==> src/rtl/spi_slave_dx.sv <==
// Full-duplex SPI slave: oversampled mcs/sclk/mosi, tx holding register, valid/ready rx/tx words.
// Optional rx FIFO enabled by defining SPI_SLV_RX_FIFO_EN; otherwise a single rx output register.
module spi_slave_dx #(
  parameter int unsigned DATA_WIDTH      = 16,
  parameter bit          MCS_VALID_LEVEL = 1'b0,
  parameter logic [1:0]  SCK_MODE        = 2'b01,
  parameter bit          DATA_ENDIAN     = 1'b1,
  parameter int unsigned SYNC_STAGES     = 2,
  parameter int unsigned RX_FIFO_DEPTH   = 4
) (
  input  logic                  mclk,
  input  logic                  mrst,
  input  logic [DATA_WIDTH-1:0] i_tx_data,
  input  logic                  i_tx_valid,
  output logic                  o_tx_ready,
  output logic [DATA_WIDTH-1:0] o_rx_data,
  output logic                  o_rx_valid,
  input  logic                  i_rx_ready,
  output logic                  o_rx_ovf,
  output logic                  o_tx_udf,
  output logic                  o_abort,
  output logic                  o_busy,
  input  logic                  mcs,
  input  logic                  sclk,
  input  logic                  mosi,
  output logic                  miso,
  output logic                  o_miso_oe
);
  localparam int unsigned CW   = $clog2(DATA_WIDTH);
  localparam bit          CPOL = SCK_MODE[1];
  localparam bit          CPHA = SCK_MODE[0];

  typedef enum logic [1:0] {IDLE, LOAD, SHIFT} state_t;

  state_t                  state;
  logic [SYNC_STAGES-1:0]  mcs_sync, sclk_sync, mosi_sync;
  logic                    sclk_d;
  logic [CW-1:0]           bit_cnt;
  logic [DATA_WIDTH-1:0]   rx_shift, tx_shift, tx_shift_nx, tx_hold;
  logic                    hold_full, hold_full_nx, tx_ready, udf, udf_pend, abort, busy, miso_q, oe;
  logic                    rx_valid, rx_ovf;

  // Input synchronisers; reset to the idle levels so no spurious edge appears on release
  always_ff @(posedge mclk or posedge mrst) begin
    if (mrst) begin
      mcs_sync  <= {SYNC_STAGES{~MCS_VALID_LEVEL}};
      sclk_sync <= {SYNC_STAGES{CPOL}};
      mosi_sync <= '0;
      sclk_d    <= CPOL;
    end else begin
      mcs_sync  <= {mcs_sync[SYNC_STAGES-2:0], mcs};
      sclk_sync <= {sclk_sync[SYNC_STAGES-2:0], sclk};
      mosi_sync <= {mosi_sync[SYNC_STAGES-2:0], mosi};
      sclk_d    <= sclk_sync[SYNC_STAGES-1];
    end
  end

  logic mcs_on, sclk_s, mosi_s, lead_edge, trail_edge, sample_edge, shift_edge;
  logic load, tx_take, word_done, rx_pop;
  logic [DATA_WIDTH-1:0] rx_word;

  assign mcs_on      = (mcs_sync[SYNC_STAGES-1] == MCS_VALID_LEVEL);
  assign sclk_s      = sclk_sync[SYNC_STAGES-1];
  assign mosi_s      = mosi_sync[SYNC_STAGES-1];
  assign lead_edge   = (sclk_s != sclk_d) && (sclk_d == CPOL);
  assign trail_edge  = (sclk_s != sclk_d) && (sclk_s == CPOL);
  assign sample_edge = CPHA ? trail_edge : lead_edge;
  assign shift_edge  = CPHA ? lead_edge : trail_edge;
  assign load        = (state == LOAD) && mcs_on;
  assign tx_take     = i_tx_valid && tx_ready;
  assign word_done   = (state == SHIFT) && mcs_on && sample_edge && (bit_cnt == CW'(DATA_WIDTH - 1));
  assign rx_pop      = rx_valid && i_rx_ready;
  assign rx_word     = DATA_ENDIAN ? {rx_shift[DATA_WIDTH-2:0], mosi_s} : {mosi_s, rx_shift[DATA_WIDTH-1:1]};

  // A shift edge before any sample of the current word is skipped: it is either the CPHA=1
  // leading edge that presents bit 0, or the CPHA=0 trailing edge that closed the previous word.
  always_comb begin
    tx_shift_nx  = tx_shift;
    hold_full_nx = hold_full;
    if (load) begin
      tx_shift_nx = hold_full ? tx_hold : (tx_take ? i_tx_data : '0);
      if (hold_full) hold_full_nx = 1'b0;
    end else begin
      if (tx_take) hold_full_nx = 1'b1;
      if ((state == SHIFT) && mcs_on && shift_edge && (bit_cnt != '0))
        tx_shift_nx = DATA_ENDIAN ? {tx_shift[DATA_WIDTH-2:0], 1'b0} : {1'b0, tx_shift[DATA_WIDTH-1:1]};
    end
  end

  // Frame FSM, tx path and status flags. Underflow is reported when the zero-filled word actually
  // starts on the wire, so the speculative load after a frame's last word never flags.
  always_ff @(posedge mclk or posedge mrst) begin
    if (mrst) begin
      state     <= IDLE;
      bit_cnt   <= '0;
      rx_shift  <= '0;
      tx_shift  <= '0;
      tx_hold   <= '0;
      hold_full <= 1'b0;
      tx_ready  <= 1'b0;
      udf       <= 1'b0;
      udf_pend  <= 1'b0;
      abort     <= 1'b0;
      busy      <= 1'b0;
      miso_q    <= 1'b0;
      oe        <= 1'b0;
    end else begin
      tx_shift  <= tx_shift_nx;
      hold_full <= hold_full_nx;
      tx_ready  <= ~hold_full_nx;
      if (tx_take && !load) tx_hold <= i_tx_data;
      udf    <= 1'b0;
      abort  <= 1'b0;
      busy   <= mcs_on;
      oe     <= mcs_on;
      miso_q <= (mcs_on && (state != IDLE)) ?
                (DATA_ENDIAN ? tx_shift_nx[DATA_WIDTH-1] : tx_shift_nx[0]) : 1'b0;
      if (!mcs_on) begin
        state    <= IDLE;
        bit_cnt  <= '0;
        rx_shift <= '0;
        udf_pend <= 1'b0;
        abort    <= (state == SHIFT) && (bit_cnt != '0);
      end else begin
        case (state)
          IDLE: state <= LOAD;
          LOAD: begin
            udf_pend <= !hold_full && !tx_take;
            state    <= SHIFT;
          end
          SHIFT: if (sample_edge) begin
            rx_shift <= rx_word;
            if (bit_cnt == '0 && udf_pend) begin
              udf      <= 1'b1;
              udf_pend <= 1'b0;
            end
            if (bit_cnt == CW'(DATA_WIDTH - 1)) begin
              bit_cnt <= '0;
              state   <= LOAD;
            end else begin
              bit_cnt <= bit_cnt + CW'(1);
            end
          end
          default: state <= IDLE;
        endcase
      end
    end
  end

`ifdef SPI_SLV_RX_FIFO_EN
  localparam int unsigned AW = $clog2(RX_FIFO_DEPTH);
  logic [DATA_WIDTH-1:0] fifo_mem [RX_FIFO_DEPTH];
  logic [AW:0]           wr_ptr, rd_ptr, wr_nx, rd_nx;
  logic                  full, push;

  assign full  = (wr_ptr[AW] != rd_ptr[AW]) && (wr_ptr[AW-1:0] == rd_ptr[AW-1:0]);
  assign push  = word_done && (!full || rx_pop);
  assign wr_nx = wr_ptr + (AW+1)'(push);
  assign rd_nx = rd_ptr + (AW+1)'(rx_pop);

  always_ff @(posedge mclk or posedge mrst) begin
    if (mrst) begin
      wr_ptr   <= '0;
      rd_ptr   <= '0;
      rx_valid <= 1'b0;
      rx_ovf   <= 1'b0;
    end else begin
      wr_ptr   <= wr_nx;
      rd_ptr   <= rd_nx;
      rx_valid <= (wr_nx != rd_nx);
      rx_ovf   <= word_done && !push;
    end
  end

  always_ff @(posedge mclk) begin
    if (push) fifo_mem[wr_ptr[AW-1:0]] <= rx_word;
  end

  assign o_rx_data = rx_valid ? fifo_mem[rd_ptr[AW-1:0]] : '0;
`else
  logic [DATA_WIDTH-1:0] rx_data;

  // Single output register: a word completing while the previous one is still unread is dropped
  always_ff @(posedge mclk or posedge mrst) begin
    if (mrst) begin
      rx_data  <= '0;
      rx_valid <= 1'b0;
      rx_ovf   <= 1'b0;
    end else begin
      rx_ovf <= word_done && rx_valid && !rx_pop;
      if (word_done && (!rx_valid || rx_pop)) begin
        rx_data  <= rx_word;
        rx_valid <= 1'b1;
      end else if (rx_pop) begin
        rx_valid <= 1'b0;
      end
    end
  end

  assign o_rx_data = rx_data;
`endif

  assign o_rx_valid = rx_valid;
  assign o_rx_ovf   = rx_ovf;
  assign o_tx_ready = tx_ready;
  assign o_tx_udf   = udf;
  assign o_abort    = abort;
  assign o_busy     = busy;
  assign miso       = miso_q;
  assign o_miso_oe  = oe;

endmodule

==> config.mk <==
export PLATFORM = ihp-sg13g2
export DESIGN_NAME = spi_slave_dx
export DESIGN_NICKNAME = d
export VERILOG_FILES = /design/src/rtl/spi_slave_dx.sv
export SDC_FILE = /design/constraint.sdc
export NUM_CORES = 1
export LEC_CHECK = 0
export BUFFER_PORTS_ARGS = -buffer_cell sg13g2_buf_1
export CAP_MARGIN = 20
export CELL_PAD_IN_SITES_DETAIL_PLACEMENT = 1
export CELL_PAD_IN_SITES_GLOBAL_PLACEMENT = 2
export CORE_ASPECT_RATIO = 0.75
export CORE_MARGIN = 24
export CORE_UTILIZATION = 42
export CTS_CLUSTER_DIAMETER = 100
export DETAILED_ROUTE_END_ITERATION = 8
export PLACE_DENSITY = 0.81
export SYNTH_ARGS = -nofsm -noshare
export SYNTH_HDL_FRONTEND = slang
export SYNTH_SLANG_ARGS = --single-unit
==> constraint.sdc <==
create_clock -name mclk -period 2.9 [get_ports mclk]
set_clock_uncertainty 0.2 [all_clocks]
set_input_delay 0.87 -clock mclk [delete_from_list [all_inputs] [get_ports mclk]]
set_output_delay 0.87 -clock mclk [all_outputs]
set_load 0.01 [all_outputs]
== After elaboration in Yosys (flattened, before gate mapping) ==
Index checks and enable logic that the tools add are counted.

* Flip-flop bits (word level): 85
* Word-level logic and storage cells: 97

* Add/sub/neg operators: 1
* Eq/ne operators: 7
* Multiplexer cells: 29
* Bitwise operators: 4
* Reductions and logical operators: 36

{| class="wikitable"
|+ Operator list
! cell !! count
|-
| $mux 16 || 4
|-
| $mux 15 || 3
|-
| $logic_and 1x1->1 || 18
|-
| $mux 4 || 4
|-
| $mux 1 || 13
|-
| $reduce_bool 2->1 || 5
|-
| $mux 2 || 3
|-
| $ne 3x2->1 const B || 2
|-
| $pmux 2 s3 || 1
|-
| $logic_not 1->1 || 5
|-
| $add 4x1->4 const B || 1
|-
| $eq 4x4->1 const B || 1
|-
| $logic_not 4->1 || 1
|-
| $not 1->1 || 4
|-
| $reduce_and 2->1 || 2
|-
| $reduce_bool 4->1 || 1
|-
| $ne 3x3->1 const B || 1
|-
| $reduce_and 3->1 || 1
|-
| $reduce_bool 3->1 || 1
|-
| $eq 2x1->1 const B || 1
|-
| $eq 2x2->1 const B || 1
|-
| $logic_not 2->1 || 1
|-
| $pmux 1 s2 || 1
|-
| $logic_or 1x1->1 || 1
|-
| $ne 1x1->1 || 1
|}

== Depth between registers and ports, before layout ==
* Depth in word-level cells: 7
* Depth in mapped cells: 8

== Least setup slack after synthesis ==
No wires, ideal clock.

* Kind: input to register
* Start point: input port i_tx_valid
* End point: register miso_q (netlist: miso)
* Library setup time: 0.125 ns
* Arrival time: 1.411 ns
* Slack: 1.164 ns
* Cell stages on the path: 5
* Buffers on the path: 0
* Cell sequence: a21o_1 > nor2b_2 > a22oi_1 > a21o_1 > a21oi_1

* Longest elaborated chain between the ends: 5

{| class="wikitable"
|+ RTL lines
! item !! RTL line !! text
|-
| start: declaration || 14 || <nowiki>input logic i_tx_valid,</nowiki>
|-
| $logic_and 1x1->1 || 70 || <nowiki>assign tx_take = i_tx_valid && tx_ready;</nowiki>
|-
| $mux 16 (2 in series) || 81 || <nowiki>tx_shift_nx = hold_full ? tx_hold : (tx_take ? i_tx_data : '0);</nowiki>
|-
| $mux 16 || 80 || <nowiki>if (load) begin</nowiki>
|-
| $mux 1 || 116 || <nowiki>miso_q <= (mcs_on && (state != IDLE)) ?</nowiki>
|-
| end signal: assignment || 116 ||
|-
| end: declaration || 40 || <nowiki>logic hold_full, hold_full_nx, tx_ready, udf, udf_pend, abort, busy, miso_q, oe;</nowiki>
|}

No other way between the ends.
A chain may end at the register's enable or synchronous reset.

== Worst setup path after layout ==
* Start point: input port i_tx_valid
* End point: register tx_shift[2]

* Longest elaborated chain between the ends: 4

{| class="wikitable"
|+ RTL lines
! item !! RTL line !! text
|-
| $logic_and 1x1->1 || 70 ||
|-
| $mux 16 (2 in series) || 81 ||
|-
| $mux 16 || 80 ||
|-
| end signal: assignment || 108 || <nowiki>tx_shift <= tx_shift_nx;</nowiki>
|-
| end: declaration || 39 || <nowiki>logic [DATA_WIDTH-1:0] rx_shift, tx_shift, tx_shift_nx, tx_hold;</nowiki>
|}

No other way between the ends.

==> impl_metrics.json <==
{
  "stdcell_area_mm2": 0.00765,
  "status": "finished, violations left",
  "post_dp_cell_area_mm2": 0.00679,
  "ctsLongestPathBuffers": 2,
  "die_h_um": 156,
  "clock-root-buffer": "buf_8",
  "final-setup-viol-count": 0,
  "die_x_um": 192,
  "cts_sinks": 85,
  "peakVddDrop_mv": 3.28,
  "cts_buffers": 17,
  "start_kind": "input pin",
  "core_area_mm2": 0.0146,
  "worstPathRequired_ps": 2870,
  "syn_area_per_cell_um2": 23.4,
  "grt_pass1_wl_mm": 17.3,
  "fmax_mhz": 561,
  "rows": 27,
  "slew_violations": 0,
  "comb_power_share": 0.097,
  "dp_hpwl_mm": 7.97,
  "vias_per_cell": 6.02,
  "route.detailed.drc": 0,
  "postCtsSetupRepairBufs": 0,
  "htreeDepth": 4,
  "layout_common_cells": "dfrbpq_1 (85), buf_1 (72), mux2_1 (49)",
  "clk_pin_slew_ps": 30,
  "end_kind": "flop",
  "drtAntennaViolNets": 0,
  "port_buffers": 46,
  "power.internal_w": 0.00295,
  "p_clk_frac": 0.339,
  "max_cap_violations": 0,
  "dr.pass1.iters": 4,
  "gr-total-overflow": 0,
  "grt_max_degree": 17,
  "drt_first_iter_violations": 129,
  "multiInputGateArea_mm2": 0.00197,
  "place_congestion": 0.494,
  "slew_headroom": 0.823,
  "grt_use_total": 0.0522,
  "avgRoutedWirePerCell_um": 28.9,
  "hold_class": "flop to flop",
  "die_area_mm2": 0.0299,
  "synth_area_mm2": 0.00652,
  "areaGrowthSynthToFinish_pct": 17.4,
  "antenna_found_initial": 0,
  "cts_tree": "built",
  "grt_pass1_vias": 2554,
  "p_total_w": 0.00355,
  "p_per_area_mw_per_mm2": 464,
  "wl_metal3_mm": 5.26,
  "dr_wl_metal4_um": 35,
  "worstPathArrival_ps": 1750,
  "post_route_cells_drive_above_1_share": 0.0981,
  "hold_violations": 0,
  "n_fill_cell": 897,
  "fin_crit_sh": 0.615,
  "synth_top_area_share": 0.639,
  "leakagePower_nw": 459,
  "critPathKind": "input pin to flop",
  "yosys_register_bits": 85,
  "nets": 381,
  "p_seq_frac": 0.564,
  "synthFlopType": "dfrbpq_1",
  "n_tap_cell": 0,
  "yosys_warnings": 1,
  "ios": 47,
  "synth_cell_types": 32,
  "start_util": 0.445,
  "wirelength_mm": 10.6,
  "synth_nets": 301,
  "finalSetupTns_ps": 0,
  "antenna_cells": 0,
  "yosysTopAreaCell": "dfrbpq_1",
  "final_common_cell": "dfrbpq_1",
  "syn_inst": 278,
  "vias": 2210,
  "drv_fanout": 1,
  "rsz0062_at_grt": "no",
  "synthTopCellsByArea": "dfrbpq_1 (64%), mux2_1 (14%), a22oi_1 (5.0%), nand2_1 (2.3%), inv_1 (1.9%)",
  "cp_max_fo": 8,
  "insertion_delay_ps": 290,
  "finalCriticalPeriod_ps": 1780,
  "violations": "fanout limit",
  "ys_seq_area_frac": 0.639,
  "p_switching_w": 0.000601,
  "seqCellArea_mm2": 0.00416,
  "worst_pin_slew_ps": 443,
  "switching_share": 0.169,
  "wl_metal2_mm": 5.32
}
## per-layer routing
layer	vias to the layer above	track usage	part of all wire
Metal3	6	0.0915	0.50
Metal2	1006	0.120	0.50
Metal5	-	0	0
Metal4	0	0	0.0033
Metal1	1198	-	-
## cell usage after synthesis (2+ instances only)
cell      instances
nand2_2          10
buf_4             4
xnor2_1           2
nor3_1            3
nand3_1           2
buf_8             2
dfrbpq_1         85
nand3b_1          2
buf_16            2
nand2b_1          4
and2_1            5
buf_2             4
a21o_1            3
nor2b_2           2
mux2_1           49
a22oi_1          30
nand2_1          21
buf_1             3
nor4_2            2
nor2_2            2
nor2_1            6
inv_1            23
o21ai_1           3
## kinds of logic (layout without fill, tap and decap cells)
| family | after synthesis | in the layout | share of synthesized area |
|---|---|---|---|
| buffers and inverters | 38 | 127 | 0.0582 |
| multiplexers | 49 | 49 | 0.136 |
| XOR/XNOR | 3 | 3 | 0.00668 |
| AND/OR/NAND/NOR | 65 | 65 | 0.0958 |
| AO/OA/AOI/OAI | 38 | 38 | 0.0636 |
| flip-flops | 85 | 85 | 0.639 |
## path summary, 6_finish.rpt
kind | from | slack, ps | depth (start not counted) | to
max in group asynchronous | mrst | 1250 | 4 | o_rx_data[8]
worst min register to register | sclk_sync[1] | 20 | 0 | sclk_d
worst min-delay path | sclk_sync[1] | 20 | 0 | sclk_d
worst max-delay path | i_tx_valid | 1120 | 7 | tx_shift[2]
worst max register to register | mcs_sync[1] | 1160 | 6 | tx_shift[0]
min in group asynchronous | mrst | 730 | 2 | sclk_sync[0]
## what timing repair did
| action | 4_1_cts | 5_1_grt |
|---|---|---|
| resized for setup | 0 | 0 |
| hold endpoints to repair | 3 | 0 |
| hold buffers | 3 | 0 |
## area by class of cell
cell class / instances / area share
clock buffers: 17 / 0.0979
clock inverters: 11 / 0.00783
inverters: 23 / 0.0164
multi-input cells: 155 / 0.258
flip-flops and latches: 85 / 0.544
repair buffers: 76 / 0.0759
## critical path: stages
cell	delay, ps
buf_1	70
a21o_1	130
nor2b_2	120
buf_1	190
buf_1	220
a22oi_1	110
nand2_1	50
## metrics by stage
| stage | hold slack [ps] | cells | setup slack (ps) | util |
|---|---|---|---|---|
| 3_5_place_dp | -15.2 | 336 | 807 | 0.464 |
| 5_1_grt | 45.6 | 367 | 1010 | 0.522 |
| 3_3_place_gp | -14.9 | 336 | 863 | 0.464 |
| 2_1_floorplan | -16.4 | 278 | 151 | - |
| 4_1_cts | 28.9 | 367 | 1120 | 0.522 |
| 6_report | 24.5 | 367 | 1120 | 0.522 |
## power groups by stage
stage	clock network [W]	logic [W]	registers (W)
final	0.00120	0.000346	0.00200
after CTS	0.00123	0.000352	0.00201
after global placement	0	0.000340	0.00201
after floorplan	0	0.000296	0.00199
after detailed placement	0	0.000351	0.00201
after global routing	0.00128	0.000394	0.00202
## flip-flops by register name, indices dropped and copies added (netlist names), 2 cells and up
signal and flops:
bit_cnt 4, mosi_sync 2, sclk_sync 2, tx_shift 16, o_rx_data 16, tx_hold 16, state 2, mcs_sync 2
rx_shift 15
Note: power is estimated with default switching activity, not from simulation.
